<file path="config.mk">
export PLATFORM = asap7
export DESIGN_NAME = branch_sequencer
export DESIGN_NICKNAME = d
export VERILOG_FILES = /design/src/rtl/branch_pkg.sv /design/src/rtl/sat_counter.sv /design/src/rtl/branch_sequencer.sv
export SDC_FILE = /design/constraint.sdc
export NUM_CORES = 1
export LEC_CHECK = 0
export BUFFER_PORTS_ARGS = -buffer_cell BUFx2_ASAP7_75t_R
export CORE_MARGIN = 2
export CORE_UTILIZATION = 46
export CORNER = WC
export CTS_CLUSTER_DIAMETER = 25
export DETAILED_ROUTE_END_ITERATION = 7
export HOLD_SLACK_MARGIN = 12.0
export PLACE_DENSITY = 0.74
export SLEW_MARGIN = 20
export SYNTH_ARGS = -nofsm -noshare
export SYNTH_HDL_FRONTEND = slang
export SYNTH_SLANG_ARGS = --single-unit
</file>
<file path="constraint.sdc">
# times in ps, capacitances in fF
create_clock -name clock -period 496 [get_ports clock]
set_input_delay 49.6 -clock clock [delete_from_list [all_inputs] [get_ports clock]]
set_output_delay 49.6 -clock clock [all_outputs]
set_load 1 [all_outputs]
</file>
<file path="src/rtl/branch_pkg.sv">
// Shared encodings and instruction field positions for the conditional-branch sequencer.
package branch_pkg;

  typedef enum logic [2:0] {
    ST_IDLE = 3'd0,
    ST_T3   = 3'd1,
    ST_T4   = 3'd2,
    ST_T5   = 3'd3,
    ST_T6   = 3'd4
  } state_e;

  localparam logic [4:0] OPC_BR_DEF = 5'b10010;

  localparam int OPC_MSB  = 31;
  localparam int OPC_LSB  = 27;
  localparam int RA_MSB   = 26;
  localparam int RA_LSB   = 23;
  localparam int COND_MSB = 20;
  localparam int COND_LSB = 19;
  localparam int C_MSB    = 18;
  localparam int C_LSB    = 0;

endpackage

</file>
<file path="src/rtl/sat_counter.sv">
// Width-parameterized up-counter that sticks at all-ones instead of wrapping.
module sat_counter #(
  parameter int W = 16
) (
  input  logic         clock,
  input  logic         clear,
  input  logic         en,
  output logic [W-1:0] cnt
);

  logic [W-1:0] cnt_q;
  logic [W-1:0] cnt_d;

  always_comb begin
    cnt_d = cnt_q;
    if (en && (cnt_q != {W{1'b1}})) cnt_d = cnt_q + W'(1);
  end

  always_ff @(posedge clock or negedge clear) begin
    if (!clear) cnt_q <= '0;
    else        cnt_q <= cnt_d;
  end

  assign cnt = cnt_q;

endmodule

</file>
<file path="src/rtl/branch_sequencer.sv">
// Steps the datapath through branch phases T3-T6 after a hand-over from the fetch sequencer,
// loading PC only when the condition sampled in T3 was true.
module branch_sequencer
  import branch_pkg::*;
#(
  parameter logic [4:0] OPC_BR = OPC_BR_DEF,
  parameter int         CNT_W  = 16
) (
  input  logic             clock,
  input  logic             clear,
  input  logic             start,
  input  logic [31:0]      ir,
  input  logic             con_in,
  output logic             busy,
  output logic             done,
  output logic             illegal,
  output logic             gra,
  output logic             r_out,
  output logic             con_in_en,
  output logic             pc_out,
  output logic             y_in,
  output logic             c_out,
  output logic             alu_add,
  output logic             z_in,
  output logic             zlow_out,
  output logic             pc_in,
  output logic [31:0]      c_sext,
  output logic [CNT_W-1:0] taken_cnt,
  output logic [CNT_W-1:0] not_taken_cnt
);

  state_e      state_q, state_d;
  logic [31:0] ir_q, ir_d;
  logic        con_q, con_d;
  logic        illegal_q, illegal_d;
  logic        taken_en, not_taken_en;

  always_comb begin
    state_d      = state_q;
    ir_d         = ir_q;
    con_d        = con_q;
    illegal_d    = 1'b0;
    gra          = 1'b0;
    r_out        = 1'b0;
    con_in_en    = 1'b0;
    pc_out       = 1'b0;
    y_in         = 1'b0;
    c_out        = 1'b0;
    alu_add      = 1'b0;
    z_in         = 1'b0;
    zlow_out     = 1'b0;
    pc_in        = 1'b0;
    done         = 1'b0;
    taken_en     = 1'b0;
    not_taken_en = 1'b0;
    case (state_q)
      ST_IDLE: begin
        if (start) begin
          if (ir[OPC_MSB:OPC_LSB] == OPC_BR) begin
            ir_d    = ir;
            con_d   = 1'b0;
            state_d = ST_T3;
          end else begin
            illegal_d = 1'b1;
          end
        end
      end
      ST_T3: begin
        gra       = 1'b1;
        r_out     = 1'b1;
        con_in_en = 1'b1;
        con_d     = con_in;
        state_d   = ST_T4;
      end
      ST_T4: begin
        pc_out  = 1'b1;
        y_in    = 1'b1;
        state_d = ST_T5;
      end
      ST_T5: begin
        c_out   = 1'b1;
        alu_add = 1'b1;
        z_in    = 1'b1;
        state_d = ST_T6;
      end
      ST_T6: begin
        zlow_out     = 1'b1;
        done         = 1'b1;
        pc_in        = con_q;
        taken_en     = con_q;
        not_taken_en = ~con_q;
        state_d      = ST_IDLE;
      end
      default: state_d = ST_IDLE;
    endcase
  end

  // illegal is registered so that it reads zero while clear is held low
  always_ff @(posedge clock or negedge clear) begin
    if (!clear) begin
      state_q   <= ST_IDLE;
      ir_q      <= '0;
      con_q     <= 1'b0;
      illegal_q <= 1'b0;
    end else begin
      state_q   <= state_d;
      ir_q      <= ir_d;
      con_q     <= con_d;
      illegal_q <= illegal_d;
    end
  end

  assign busy    = (state_q != ST_IDLE);
  assign illegal = illegal_q;
  assign c_sext  = {{13{ir_q[C_MSB]}}, ir_q[C_MSB:C_LSB]};

  // Fields consumed elsewhere in the control unit; folded here to mark them intentionally unread.
  logic unused_ir;
  assign unused_ir = ^{ir_q[OPC_MSB:OPC_LSB], ir_q[RA_MSB:RA_LSB], ir_q[22:21],
                       ir_q[COND_MSB:COND_LSB]};

  sat_counter #(.W(CNT_W)) u_taken_cnt (
    .clock (clock),
    .clear (clear),
    .en    (taken_en),
    .cnt   (taken_cnt)
  );

  sat_counter #(.W(CNT_W)) u_not_taken_cnt (
    .clock (clock),
    .clear (clear),
    .en    (not_taken_en),
    .cnt   (not_taken_cnt)
  );

endmodule
</file>
<file path="asap7_excerpts/config.mk">
# Some lines of asap7/config.mk
# A value set with ?= is a default, which the design's own settings replace.
export DONT_USE_CELLS          = *x1p*_ASAP7* *xp*_ASAP7*
export DONT_USE_CELLS          += SDF* ICG*
export MIN_ROUTING_LAYER       ?= M2
export MIN_CLK_ROUTING_LAYER   ?= M4
export MAX_ROUTING_LAYER       ?= M7
</file>
<file path="asap7_excerpts/tech.lef">
# Some lines of asap7/lef/asap7_tech_1x_201209.lef
LAYER M1
  TYPE ROUTING ;
  DIRECTION VERTICAL ;
  PITCH 0.036 ;
  WIDTH 0.018 ;
END M1
LAYER M2
  TYPE ROUTING ;
  DIRECTION HORIZONTAL ;
  WIDTH 0.018 ;
  PITCH 0.045 0.036 ;
END M2
LAYER M3
  TYPE ROUTING ;
  DIRECTION VERTICAL ;
  PITCH 0.036 ;
  WIDTH 0.018 ;
END M3
LAYER M4
  TYPE ROUTING ;
  DIRECTION HORIZONTAL ;
  PITCH 0.048 ;
  WIDTH 0.024 ;
END M4
LAYER M5
  TYPE ROUTING ;
  DIRECTION VERTICAL ;
  PITCH 0.048 ;
  WIDTH 0.024 ;
END M5
LAYER M6
  TYPE ROUTING ;
  DIRECTION HORIZONTAL ;
  PITCH 0.064 ;
  WIDTH 0.032 ;
END M6
LAYER M7
  TYPE ROUTING ;
  DIRECTION VERTICAL ;
  PITCH 0.064 ;
  WIDTH 0.032 ;
  TYPE ROUTING ;
  DIRECTION VERTICAL ;
END M7
# Some lines of asap7/lef/asap7sc7p5t_28_R_1x_220121a.lef
SITE asap7sc7p5t
  CLASS CORE ;
  SIZE 0.054 BY 0.270 ;
END asap7sc7p5t
</file>
<file path="asap7_excerpts/setRC.tcl">
# Some lines of asap7/setRC.tcl
# Resistance in kohm and capacitance in fF, per um of wire. Final timing uses extracted values instead.
set_layer_rc -layer M2 -resistance 4.62311E-02 -capacitance 1.84542E-01
set_layer_rc -layer M3 -resistance 3.63251E-02 -capacitance 1.53955E-01
set_layer_rc -layer M4 -resistance 2.03083E-02 -capacitance 1.89434E-01
set_layer_rc -layer M5 -resistance 1.93005E-02 -capacitance 1.71593E-01
set_layer_rc -layer M6 -resistance 1.18619E-02 -capacitance 1.76146E-01
set_layer_rc -layer M7 -resistance 1.25311E-02 -capacitance 1.47030E-01
set_wire_rc -signal -resistance 3.23151E-02 -capacitance 1.73323E-01
set_wire_rc -clock -resistance 5.13971E-02 -capacitance 1.44549E-01
</file>
<file path="asap7_excerpts/cells.lib">
/* An excerpt, not the whole library; the values are those that the flow read. It holds, for a
   selection of cell families, the type with the most total area after synthesis of run 1. It also
   covers part of the worst setup path after synthesis of run 1. Some of that path's arcs have their
   delay table, with only the index points near the path's slews and loads. All files have the units
   and conditions of the first. Everything else is left out. */
/* asap7/lib/NLDM/asap7sc7p5t_INVBUF_RVT_SS_nldm_220122.lib.gz */
library (asap7sc7p5t_INVBUF_RVT_SS_nldm_211120) {
  delay_model : table_lookup;
  capacitive_load_unit (1,ff);
  leakage_power_unit : "1pW";
  time_unit : "1ps";
  voltage_unit : "1V";
  nom_temperature : 100;
  nom_voltage : 0.63;
  operating_conditions (PVT_0P63V_100C) {
    process : 1;
    temperature : 100;
    voltage : 0.63;
  }
  lu_table_template (delay_template_7x7_x1) {
    variable_1 : input_net_transition;
    variable_2 : total_output_net_capacitance;
  }
  cell (BUFx6f_ASAP7_75t_R) {
    area : 0.1458;
    pin (Y) {
      direction : output;
      function : "A";
      timing () {
        related_pin : "A";
        timing_sense : positive_unate;
        timing_type : combinational;
        cell_fall (delay_template_7x7_x1) {
          index_1 ("10, 20, 40");
          index_2 ("2.88, 5.76, 11.52");
          values ( \
            "25.3251, 28.6431, 34.2268", \
            "28.8082, 32.1925, 37.8381", \
            "35.6888, 39.0962, 44.7122" \
          );
        }
      }
    }
    pin (A) {
      direction : input;
      capacitance : 1.11924;
      rise_capacitance : 1.11924;
      fall_capacitance : 1.11802;
    }
  }
  cell (INVx1_ASAP7_75t_R) {
    area : 0.04374;
    leakage_power () {
      value : 707.158;
    }
    pin (Y) {
      direction : output;
      function : "!A";
    }
    pin (A) {
      direction : input;
      capacitance : 0.578766;
      rise_capacitance : 0.578766;
      fall_capacitance : 0.578112;
    }
  }
}
/* asap7/lib/NLDM/asap7sc7p5t_OA_RVT_SS_nldm_211120.lib.gz */
library (asap7sc7p5t_OA_RVT_SS_nldm_211120) {
  lu_table_template (delay_template_7x7_x1) {
    variable_1 : input_net_transition;
    variable_2 : total_output_net_capacitance;
  }
  cell (OAI21x1_ASAP7_75t_R) {
    area : 0.11664;
    pin (Y) {
      direction : output;
      function : "(!A1 * !A2) + (!B)";
      timing () {
        related_pin : "A1";
        timing_sense : negative_unate;
        timing_type : combinational;
        cell_rise (delay_template_7x7_x1) {
          index_1 ("10, 20, 40");
          index_2 ("0.72, 1.44");
          values ( \
            "16.5229, 21.1769", \
            "19.5484, 24.2141", \
            "24.8917, 30.4295" \
          );
        }
      }
    }
    pin (A1) {
      direction : input;
      capacitance : 1.02824;
      rise_capacitance : 1.02824;
      fall_capacitance : 1.01848;
    }
    pin (A2) {
      direction : input;
      capacitance : 0.874367;
      rise_capacitance : 0.874367;
      fall_capacitance : 0.872499;
    }
    pin (B) {
      direction : input;
      capacitance : 1.16756;
      rise_capacitance : 1.16664;
      fall_capacitance : 1.16756;
    }
  }
}
/* asap7/lib/NLDM/asap7sc7p5t_SEQ_RVT_SS_nldm_220123.lib */
library (asap7sc7p5t_SEQ_RVT_SS_nldm_220123) {
  lu_table_template (delay_template_7x7) {
    variable_1 : input_net_transition;
    variable_2 : total_output_net_capacitance;
  }
  cell (DFFASRHQNx1_ASAP7_75t_R) {
    area : 0.37908;
    leakage_power () {
      value : 4004.39;
    }
    pin (QN) {
      direction : output;
      function : "IQN";
      timing () {
        related_pin : "CLK";
        timing_sense : non_unate;
        timing_type : rising_edge;
        cell_fall (delay_template_7x7) {
          index_1 ("5, 10");
          index_2 ("1.44, 2.88, 5.76");
          values ( \
            "89.6984, 103.894, 124.444", \
            "91.5516, 105.75, 126.286" \
          );
        }
      }
    }
    pin (CLK) {
      direction : input;
      capacitance : 0.433982;
      rise_capacitance : 0.433982;
      fall_capacitance : 0.433396;
    }
    pin (D) {
      direction : input;
      capacitance : 0.527811;
      rise_capacitance : 0.527811;
      fall_capacitance : 0.521693;
    }
    pin (RESETN) {
      direction : input;
      capacitance : 0.704025;
      rise_capacitance : 0.704025;
      fall_capacitance : 0.701066;
    }
    pin (SETN) {
      direction : input;
      capacitance : 1.02641;
      rise_capacitance : 1.02641;
      fall_capacitance : 1.0259;
    }
    ff (IQN,IQNN) {
      clear : "!SETN";
      clocked_on : "CLK";
      next_state : "!D";
      preset : "!RESETN";
    }
  }
}
/* asap7/lib/NLDM/asap7sc7p5t_SIMPLE_RVT_SS_nldm_211120.lib.gz */
library (asap7sc7p5t_SIMPLE_RVT_SS_nldm_211120) {
  lu_table_template (delay_template_7x7_x1) {
    variable_1 : input_net_transition;
    variable_2 : total_output_net_capacitance;
  }
  cell (NOR2x1_ASAP7_75t_R) {
    area : 0.08748;
    leakage_power () {
      value : 1352.53;
    }
    pin (Y) {
      direction : output;
      function : "(!A * !B)";
    }
    pin (A) {
      direction : input;
      capacitance : 0.940205;
      rise_capacitance : 0.913092;
      fall_capacitance : 0.940205;
    }
    pin (B) {
      direction : input;
      capacitance : 0.955654;
      rise_capacitance : 0.955654;
      fall_capacitance : 0.953931;
    }
  }
  cell (OR5x1_ASAP7_75t_R) {
    area : 0.11664;
    pin (Y) {
      direction : output;
      function : "(A) + (B) + (C) + (D) + (E)";
      timing () {
        related_pin : "C";
        timing_sense : positive_unate;
        timing_type : combinational;
        cell_fall (delay_template_7x7_x1) {
          index_1 ("20, 40, 80");
          index_2 ("0.72, 1.44, 2.88");
          values ( \
            "70.1291, 77.1945, 88.3659", \
            "73.5133, 80.5999, 91.7795", \
            "80.0134, 87.1486, 98.3086" \
          );
        }
      }
    }
    pin (A) {
      direction : input;
      capacitance : 0.483058;
      rise_capacitance : 0.483058;
      fall_capacitance : 0.480976;
    }
    pin (B) {
      direction : input;
      capacitance : 0.434739;
      rise_capacitance : 0.428503;
      fall_capacitance : 0.434739;
    }
    pin (C) {
      direction : input;
      capacitance : 0.433194;
      rise_capacitance : 0.425076;
      fall_capacitance : 0.433194;
    }
    pin (D) {
      direction : input;
      capacitance : 0.434474;
      rise_capacitance : 0.424912;
      fall_capacitance : 0.434474;
    }
    pin (E) {
      direction : input;
      capacitance : 0.47167;
      rise_capacitance : 0.461119;
      fall_capacitance : 0.47167;
    }
  }
}
</file>
# == Word-level counts from Yosys, hierarchy flattened ==
# Index checks and enable logic that the tools add are counted.
# op_classes
muxes,15
reduce_logical,8
n_mul,0
addsub,2
n_eq_ne,9
bitwise,1
n_shift,0
div,0
magnitude_cmp,0
# ops
op,count
$add 16x1->16 const B,2
$ne 16x16->1 const B,2
$pmux 3 s4,1
$mux 1,11
$eq 3x2->1 const B,2
$mux 3,2
$reduce_and 3->1,2
$eq 5x5->1 const B,1
$ne 2x2->1 const B,2
$eq 3x1->1 const B,1
$eq 3x3->1 const B,1
$logic_not 3->1,1
$reduce_bool 3->1,1
$logic_and 1x1->1,2
$pmux 1 s2,1
$reduce_and 2->1,1
$reduce_bool 2->1,1
$not 1->1,1
# word_totals
reg_bits,56
in_bits,36
memories,0
word_cells,41
rom_bits,0
latch_bits,0
ramBits,0
out_inout_bits,77

# == Depth between registers and ports, before layout ==
# Gate-level depths: netlist of run 1.
# logic_depth
word_depth,4
depth_mapped,6
depth_no_buf,4

# == Hierarchy ==
# Synthesis of run 1 repeated with hierarchy kept, for this count alone.
# unflattened
hier_cells,293
hier_area_um2,42.326
# modules_own_cells
mod,n_inst,area_each_um2,cells_each,seq_area_each_um2
sat_counter,2,12.101,79,6.065
branch_sequencer,1,18.123,135,9.098

# == Worst setup path after synthesis of run 1 ==
# OpenSTA, ideal clock, no wires.
# synth_timing
path_kind,reg2reg
startpoint,"register u_not_taken_cnt.cnt_q[2], in the netlist u_not_taken_cnt.cnt[2]"
endpoint,"register u_not_taken_cnt.cnt_q[15], in the netlist u_not_taken_cnt.cnt[15]"
required_time_ps,458.2
period_less_slack_ps,422.3
path_stages_with_launch,6
arrival_time_ps,384.5
setup_time_ps,37.8
n_path_buf,1
slack_ps,73.7
cell_sequence,DFFASRHQNx1 > OR5x1 > OR4x1 > BUFx6f > OR4x2 > OAI21x1
# synth_via
elab_chain_len,2
elab_cells_between_ends,3
cone_classes,add/sub (1); eq/ne (1); reduce/logical (1)
# synth_rtl
item,line_no,rtl
start: declaration,sat_counter.sv:11,logic [W-1:0] cnt_q;
start signal: assignment,sat_counter.sv:21,else cnt_q <= cnt_d;
branches (longest 2 deep; another with $add 16x1->16),--,
# Parallel ways; which one is timed is not known.
# A chain may end at the register's enable or synchronous reset.

# == Final worst setup path of run 1 ==
# layout_timing
startpoint,"register u_not_taken_cnt.cnt_q[3], in the netlist u_not_taken_cnt.cnt[3]"
endpoint,"register u_not_taken_cnt.cnt_q[6], in the netlist u_not_taken_cnt.cnt[6]"
# The elaborated chain is that of the path after synthesis.

# == The excerpt's cells in the synthesized netlist of run 1 ==
# synth_cell_usage
lib_cell,count,area_um2
DFFASRHQNx1,56,21.228
INVx1,62,2.712
NOR2x1,28,2.449
BUFx6f,3,0.437
OAI21x1,3,0.350
OR5x1,3,0.350
types not in the excerpt (20),141,14.478
all cells,296,42.005

# == Worst setup path after synthesis of run 1, arc by arc ==
# OpenSTA, ideal clock, no wires.
# synth_path_start
path_kind,reg2reg
launch_clock_arrival_ps,0.0
# synth_path_arcs
lib_cell,arc,edges,input_transition_ps,fanout,load_fF,arc_delay_ps
DFFASRHQNx1,CLK to QN,rise to fall,0.0,5,2.93,102.4
OR5x1,C to Y,fall to fall,60.6,2,1.07,80.4
OR4x1,D to Y,fall to fall,30.5,2,1.55,68.5
BUFx6f,A to Y,fall to fall,31.2,10,6.74,37.0
OR4x2,A to Y,fall to fall,18.9,3,2.95,73.7
OAI21x1,A1 to Y,fall to rise,36.5,1,0.53,22.5
# synth_capture
arrival_time_ps,384.5
required_time_ps,458.2
slack_ps,73.7

==> metrics.cfg, run 1 <==
[job]
cap_violations = 0

[timing]
rsz0062_at_grt = false
whs_ps = 27.2
drv_slew = 0
max_slew_margin_pct = 32.4
setup_violations = 0
worst_pin_slew_ps = 216
period_needed_ps = 457
fmax_ghz = 2.19
fin_worst_skew_ps = 10.5
fin_crit_sh_pct = 92.1
setup_tns_ps = 0
hold_viol_final = 0

[final_layout]
fin_area_sq_um = 56.4
drive_above_1_share_pct = 41.4
fillers = 466
antenna_cells = 0
nets = 523
layout_common_cells = BUFx2 (161), INVx1 (62), DFFASRHQNx1 (56), TIEHIx1 (56), NOR2x1 (28)
seq_area_sq_um = 21.2
final_common_cell = BUFx2
multi_input_area_sq_um = 15.6
syn2layout_area_growth_pct = 34.3
fin_util_pct = 65.0

[cts]
clock-sinks = 56
clockBufferDepth = 2
cts_buffers = 5
cts_resized = 0
htree_levels = 2
clkLatencyLatePin_ps = 88
root_buffer = BUFx2
cts_tree = done
clk_pin_slew_ps = 78
cts_setup_buffers = 0
ctsHoldBuffers = 42

[yosys]
syn_inst = 296
yosys.area_share.xor_xnor_pct = 7.88
synth_compound_area_share_pct = 7.91
synthAdderAreaFrac_pct = 0
syn_avg_cell_area_sq_um = 0.142
synth_comb_area_leader = simple AND/OR/NAND/NOR gates
synth-simple-area-share_pct = 21.5
synth_cell_types = 26
synth_area_sq_um = 42.0
ys_warn_count = 1
ys_seq_elements = 56
ys_seq_area_share_pct = 50.5

[power]
powerDensity_mw_per_mm2 = 5980
ir_drop_mv = 2.23
p_leak_nw = 597
p_total_mw = 0.338

[global_routing]
grt_overflow = 0
grt_pass1_vias = 2976
grt_max_degree = 57
track_usage_pct = 6.25
grt_pass1_wl_um = 1520

[drt]
highest_layer = M5
dr.pass1.iters = 2
dr_wl_m3_um = 432
viasPerCell = 5.78
drtAntennaViolNets = 0
drtIter0Drc = 92
drc = 0
routedWlPerCell_um = 1.72
drt_wl_total_um = 957
num_vias = 3213
wl_m4_um = 113
wl_m2_um = 372

[place]
portBuffers = 104
place_area_sq_um = 52.6
gp_congestion = 0.531
hpwl_um = 728

[critical_path]
path_max_fanout = 7
critPathLaunch = u_not_taken_cnt.cnt[3]
cp-endpoint = u_not_taken_cnt.cnt[6]
r2r-start = u_not_taken_cnt.cnt[3]
start_kind = flop
critPathKind = flop to flop
timing.rr.end = u_not_taken_cnt.cnt[6]
crit_arrival_ps = 518
r2r_slack_ps = 39
r2r_cells = 5
worst_ep_required_time_ps = 557
endpoint_kind = flop

[floorplan]
io_pins = 113
die_w_um = 13.6
die_h_um = 13.6
placeableCoreArea_sq_um = 86.8
dieArea_sq_um = 184
start_util_pct = 48.4
rows = 34

[hold_path]
hold_path.class = primary input to asynchronous set/reset pin

[run_status]
outcome = complete, no violations

Yosys cell counts:
cell type / instances / area (sq um)
AND2x2: 5 / 0.437
AND3x1: 9 / 0.787
AND4x1: 5 / 0.510
AND5x1: 2 / 0.233
AO21x1: 24 / 2.10
AOI21x1: 1 / 0.117
AOI22x1: 1 / 0.146
BUFx2: 23 / 1.68
BUFx3: 3 / 0.262
BUFx6f: 3 / 0.437
DFFASRHQNx1: 56 / 21.2
INVx1: 62 / 2.71
NAND2x1: 3 / 0.262
NOR2x1: 28 / 2.45
NOR3x1: 3 / 0.481
OA21x2: 6 / 0.612
OAI21x1: 3 / 0.350
OR2x2: 4 / 0.350
OR3x1: 10 / 0.875
OR4x1: 13 / 1.33
OR4x2: 7 / 0.816
OR5x1: 3 / 0.350
OR5x2: 1 / 0.131
TIEHIx1: 1 / 0.0437
XNOR2x1: 7 / 1.22
XNOR2x2: 13 / 2.08
routing by layer:
metal  vias up  track usage, %
M5           0            1.66
M2        1736            14.4
M4          47            2.77
M6           0               0
M3         194            11.8
M7           -               0
M1        1236               -
worst max-delay path, cell delays in order, from the launching register on:
cell and delay (ps):
DFFASRHQNx1 108, OR5x1 84, OR4x1 83, BUFx2 55
OR3x1 54, XNOR2x2 46
stage by stage:
step,instances,setup WS [ps]
after floorplan,351,73.7
after global placement,505,52.7
after detailed placement,505,50.4
after CTS,555,38.5
after global routing,556,24.5
final,556,39.1
power breakdown:
| group | switching, mW | internal [mW] |
|---|---|---|
| combinational | 0.0687 | 0.0800 |
| sequential | 0.0206 | 0.119 |
| clock | 0.0314 | 0.0171 |
| total | 0.121 | 0.216 |
layout make-up:
| class | instances | share of cell area (%) |
|---|---|---|
| inverters | 62 | 4.81 |
| flip-flops and latches | 56 | 37.6 |
| well taps | 68 | 3.51 |
| clock inverters | 1 | 0.129 |
| tie cells | 56 | 4.34 |
| repair buffers | 158 | 20.7 |
| multi-input cells | 148 | 27.7 |
| clock buffers | 7 | 1.14 |
flip-flops by register name, indices dropped and copies added, names as in the netlist:
register             flops
ir_q                    19
u_not_taken_cnt.cnt     16
u_taken_cnt.cnt         16
state_q                  3
con_q                    1
illegal                  1
cell families after synthesis:
kind of cell,Yosys count
compound gates,35
xor+xnor,20
buf+inv,91
flops,56
other cells,1
simple gates,93
worst min path at each step:
stage          cells after the start  endpoint  startpoint  slack [ps]
2_1_floorplan                      0     con_q       clear          21
4_1_cts                            2   ir_q[3]       clear          21
3_3_place_gp                       2  ir_q[12]      ir[12]          86
5_1_grt                            4  ir_q[12]      ir[12]          22
3_5_place_dp                       2   ir_q[2]       ir[2]          86
6_report                           3   ir_q[3]       clear          27
(Power assumes the default switching activity.)
==> run 2: changes to the inputs <==
clock period = 570 ps   (was 496 ps; I/O delays follow)
==> run 2 against run 1 <==
Total power shrank 14%; wire length grew 3.9%; design area shrank 0.34%; worst hold slack gained 4.9 ps; sequential power shrank 10%; sequential share of layout area grew 0.13 points; die area is the same; global-route usage grew 0.18 points; critical path type unchanged; highest routed layer unchanged.
==> metrics.cfg, run 2 (same netlist as run 1, synthesis figures left out) <==
[timing]
hold_viol_final = 0
setup_tns_ps = 0
fmax_ghz = 1.99
drv_slew = 0
rsz0062_at_grt = false
worst_pin_slew_ps = 134
max_slew_margin_pct = 58.0
period_needed_ps = 503
whs_ps = 32.0
fin_worst_skew_ps = 12.2
setup_violations = 0
fin_crit_sh_pct = 88.2

[floorplan]
placeableCoreArea_sq_um = 86.8
rows = 34
start_util_pct = 48.4
die_w_um = 13.6
die_h_um = 13.6
io_pins = 113
dieArea_sq_um = 184

[critical_path]
slowest_delay_ps = 134
start_kind = flop
crit_arrival_ps = 565
crit_chain = OR5x1, OR4x1, OR5x2, XNOR2x2
critPathLaunch = u_not_taken_cnt.cnt[2]
critPathKind = flop to flop
endpoint_kind = flop
path_max_fanout = 11
path_buf_inv = 0
cp_top_family = simple AND/OR/NAND/NOR gates
worst_ep_required_time_ps = 633
r2r-start = u_not_taken_cnt.cnt[2]
worst_path_max_delay_cell = DFFASRHQNx1

[hold_path]
hp-start = ir[2]
hold_path.class = primary input to flop

[final_layout]
layout_common_cells = BUFx2 (155), INVx1 (62), DFFASRHQNx1 (56), TIEHIx1 (56), NOR2x1 (28)
fin_cells = 551
drive_above_1_share_pct = 40.8
syn2layout_area_growth_pct = 33.9
final_common_cell = BUFx2
nets = 518
top_register = ir_q
antenna_cells = 0
largest_register_ffs = 19

[drt]
drtIter0Drc = 152
drt_wl_total_um = 994
viasPerCell = 5.84
dr.pass1.iters = 2
drc = 0
drtAntennaViolNets = 0
routedWlPerCell_um = 1.80
num_vias = 3219

[cts]
root_buffer = BUFx2
clkLatencyLatePin_ps = 90
clockBufferDepth = 2
clock-sinks = 56
cts_buffers = 5
clk_pin_slew_ps = 81
cts_tree = done
htree_levels = 2

[global_routing]
track_usage_pct = 6.43
grt_max_degree = 40
grt_overflow = 0
grt_pass1_vias = 3041
grt_pass1_wl_um = 1550

[place]
hpwl_um = 758
dp.cells = 498
portBuffers = 104
gp_congestion = 0.515

[power]
powerDensity_mw_per_mm2 = 5150
p_leak_nw = 590
ir_drop_mv = 1.73

[job]
cap_violations = 0

[run_status]
outcome = complete, no violations

==> run 2: stage by stage <==
step           cell area (sq um)  setup WS [ps]  total power [mW]  util, %
6_report                    56.2           67.4             0.289     64.8
5_1_grt                     56.2           52.6             0.303     64.8
4_1_cts                     56.2           71.0             0.292     64.8
3_5_place_dp                52.3           85.8             0.249     60.3
3_3_place_gp                51.8           94.6             0.245     59.7
2_1_floorplan               44.4            148             0.207        -
==> run 2: timing repair <==
action                                 in CTS  in global routing
hold buffers                               45                  0
gates resized for setup                     0                  0
endpoints found under the hold margin      58                  0
setup buffers                               0                  0
setup endpoints to repair                   0                  0
==> run 2: worst paths after layout <==
path / slack, ps / cells after the start / to
worst min register to register: 87 / 1 / u_not_taken_cnt.cnt[15]
worst min-delay path: 32 / 4 / ir_q[2]
max in group asynchronous: 457 / 6 / u_taken_cnt.cnt[10]
worst max-delay path: 67 / 4 / u_not_taken_cnt.cnt[14]
worst max register to register: 67 / 4 / u_not_taken_cnt.cnt[14]
min in group asynchronous: 33 / 5 / ir_q[0]
==> run 2: worst register-to-register path: cells and delay by family, from the launching register on <==
kind | cells | stage delay (ps)
XOR/XNOR | 1 | 46
flip-flops | 1 | 134
AND/OR/NAND/NOR | 3 | 295
==> run 2: area by class of cell <==
class | count | area, sq um
inverter | 62 | 2.71
sequential | 56 | 21.2
clock buffer | 6 | 0.437
fill | 451 | 30.5
timing repair buffer | 153 | 11.6
multi-input combinational | 148 | 15.6
tap | 68 | 1.98
clock inverter | 2 | 0.190
tie | 56 | 2.45
==> run 2: metal layers <==
metal / GRT usage, % / vias to the layer above / part of all wire [%] / routed length (um)
M1: - / 1227 / - / -
M2: 14.4 / 1754 / 38 / 381
M3: 12.7 / 190 / 47 / 467
M4: 2.93 / 48 / 11 / 111
M5: 1.41 / 0 / 3.3 / 33
M6: 0 / 0 / 0 / 0
M7: 0 / - / 0 / 0
==> run 2: where the power goes <==
group	switching [mW]	internal (mW)	total [mW]
clock network	0.0289	0.0103	0.0393
logic	0.0563	0.0679	0.125
registers	0.0216	0.104	0.126
==> run 3: changes to the inputs <==
PLACE_DENSITY = 0.79   (was 0.74)
==> run 3 against run 2 <==
Maximum frequency grew 1.5%; setup slack gained 7.4 ps; total power grew 0.44%; sequential share of layout area grew 0.25 points; die area is the same; wire length shrank 1.0%; clock skew shrank 2.2 ps; non-clock buffer count shrank 1; flip-flop and latch count is the same; largest cell class unchanged; highest routed layer unchanged.
==> metrics.cfg, run 3 (same netlist as run 1, synthesis figures left out) <==
[final_layout]
layout_common_cells = BUFx2 (155), INVx1 (62), DFFASRHQNx1 (56), TIEHIx1 (56), NOR2x1 (28)
antenna_cells = 0
fillers = 448
fin_cells = 550
fin_util_pct = 64.4
largest_register_ffs = 19
drive_above_1_share_pct = 40.7
syn2layout_area_growth_pct = 33.0
final_common_cell = BUFx2
top_register = ir_q
nets = 517

[critical_path]
timing.rr.end = u_not_taken_cnt.cnt[14]
critPathKind = flop to flop
worst_ep_required_time_ps = 633
crit_arrival_ps = 558
path_buf_inv = 0
r2r_cells = 4
path_max_fanout = 11
slowest_delay_ps = 133
cp_top_family = simple AND/OR/NAND/NOR gates
r2r-start = u_not_taken_cnt.cnt[2]
endpoint_kind = flop
worst_path_max_delay_cell = DFFASRHQNx1
r2r_slack_ps = 75
crit_chain = OR5x1, OR4x1, OR5x2, XNOR2x2
start_kind = flop

[timing]
setup_violations = 0
hold_viol_final = 0
max_slew_margin_pct = 30.1
rsz0062_at_grt = false
setup_tns_ps = 0
worst_pin_slew_ps = 224
fin_worst_skew_ps = 9.94
fmax_ghz = 2.02
period_needed_ps = 495
fin_crit_sh_pct = 86.9
drv_slew = 0

[drt]
drc = 0
dr_wl_m3_um = 456
routedWlPerCell_um = 1.79
drt_wl_total_um = 984
drtIter0Drc = 47
wl_m2_um = 358
dr.pass1.iters = 3
num_vias = 3248
drtAntennaViolNets = 0
wl_m4_um = 137
viasPerCell = 5.91

[power]
powerDensity_mw_per_mm2 = 5200
internal_power_mw = 0.184
combPwrFrac_pct = 42.3
switching_share_pct = 36.4
p_sw_mw = 0.106
p_leak_nw = 582
pwr-share-seq_pct = 43.2
clkPwrFrac_pct = 14.5
ir_drop_mv = 1.91

[floorplan]
start_util_pct = 48.4
io_pins = 113
die_h_um = 13.6
die_w_um = 13.6
rows = 34
dieArea_sq_um = 184
placeableCoreArea_sq_um = 86.8

[cts]
cts_tree = done
root_buffer = BUFx2
clk_pin_slew_ps = 78
clock-sinks = 56
cts_resized = 0
cts_setup_buffers = 0
cts_buffers = 5
htree_levels = 2
clkLatencyLatePin_ps = 89
clockBufferDepth = 2
ctsHoldBuffers = 45

[global_routing]
track_usage_pct = 6.53
grt_overflow = 0
grt_pass1_vias = 3061
grt_max_degree = 40
grt_pass1_wl_um = 1580

[job]
cap_violations = 0

[place]
gp_congestion = 0.515
dp.cells = 497
portBuffers = 104
hpwl_um = 742

[run_status]
outcome = complete, no violations

[hold_path]
hold_path.class = primary input to asynchronous set/reset pin

## run 3: cell types whose count changed in the layout (fill, tap and decap cells not counted), sizes merged
cell  before  now
BUF      159  158
## run 3: layout make-up
cell class / instances / area [sq um] / area share, %
clock inverters: 2 / 0.175 / 0.313
clock buffers: 6 / 0.539 / 0.966
multi-input cells: 148 / 15.6 / 28.0
well taps: 68 / 1.98 / 3.55
repair buffers: 152 / 11.1 / 19.9
tie cells: 56 / 2.45 / 4.38
flip-flops and latches: 56 / 21.2 / 38.0
inverters: 62 / 2.71 / 4.85
## run 3: routing by layer
layer	track usage (%)	vias up	part of all wire (%)
M1	-	1225	-
M2	14.7	1740	36
M3	12.7	235	46
M4	3.34	48	14
M5	1.30	0	3.3
M6	0	0	0
M7	0	-	0
## run 3: worst max path at each step
| stage | start | end | slack, ps | depth (start not counted) |
|---|---|---|---|---|
| 4_1_cts | u_not_taken_cnt.cnt[2] | u_not_taken_cnt.cnt[14] | 72 | 4 |
| 5_1_grt | u_not_taken_cnt.cnt[2] | u_not_taken_cnt.cnt[14] | 65 | 4 |
| 6_report | u_not_taken_cnt.cnt[2] | u_not_taken_cnt.cnt[14] | 75 | 4 |
| 2_1_floorplan | u_not_taken_cnt.cnt[2] | u_not_taken_cnt.cnt[15] | 148 | 5 |
| 3_5_place_dp | u_not_taken_cnt.cnt[2] | u_not_taken_cnt.cnt[14] | 88 | 4 |
| 3_3_place_gp | u_not_taken_cnt.cnt[2] | u_not_taken_cnt.cnt[14] | 94 | 4 |
## run 3: power groups by stage
| stage | Clock, mW | Combinational, mW | Sequential [mW] |
|---|---|---|---|
| 3_5_place_dp | 0 | 0.120 | 0.128 |
| 6_report | 0.0421 | 0.123 | 0.126 |
| 3_3_place_gp | 0 | 0.118 | 0.127 |
| 5_1_grt | 0.0456 | 0.132 | 0.128 |
| 2_1_floorplan | 0 | 0.0840 | 0.123 |
| 4_1_cts | 0.0430 | 0.124 | 0.126 |
## run 3: metrics by stage
stage	setup slack, ps	hold slack, ps	area (sq um)	power (mW)
global route	64.9	12.7	55.9	0.305
floorplan	148	28.8	44.4	0.207
finish	74.8	17.5	55.9	0.291
global placement	94.3	86.9	51.9	0.245
CTS	71.9	13.0	55.9	0.293
detailed placement	87.8	86.6	51.9	0.248
## run 3: worst min-delay path, delay by kind of cell
family | cells | cell delay, ps
buffers and inverters | 4 | 105
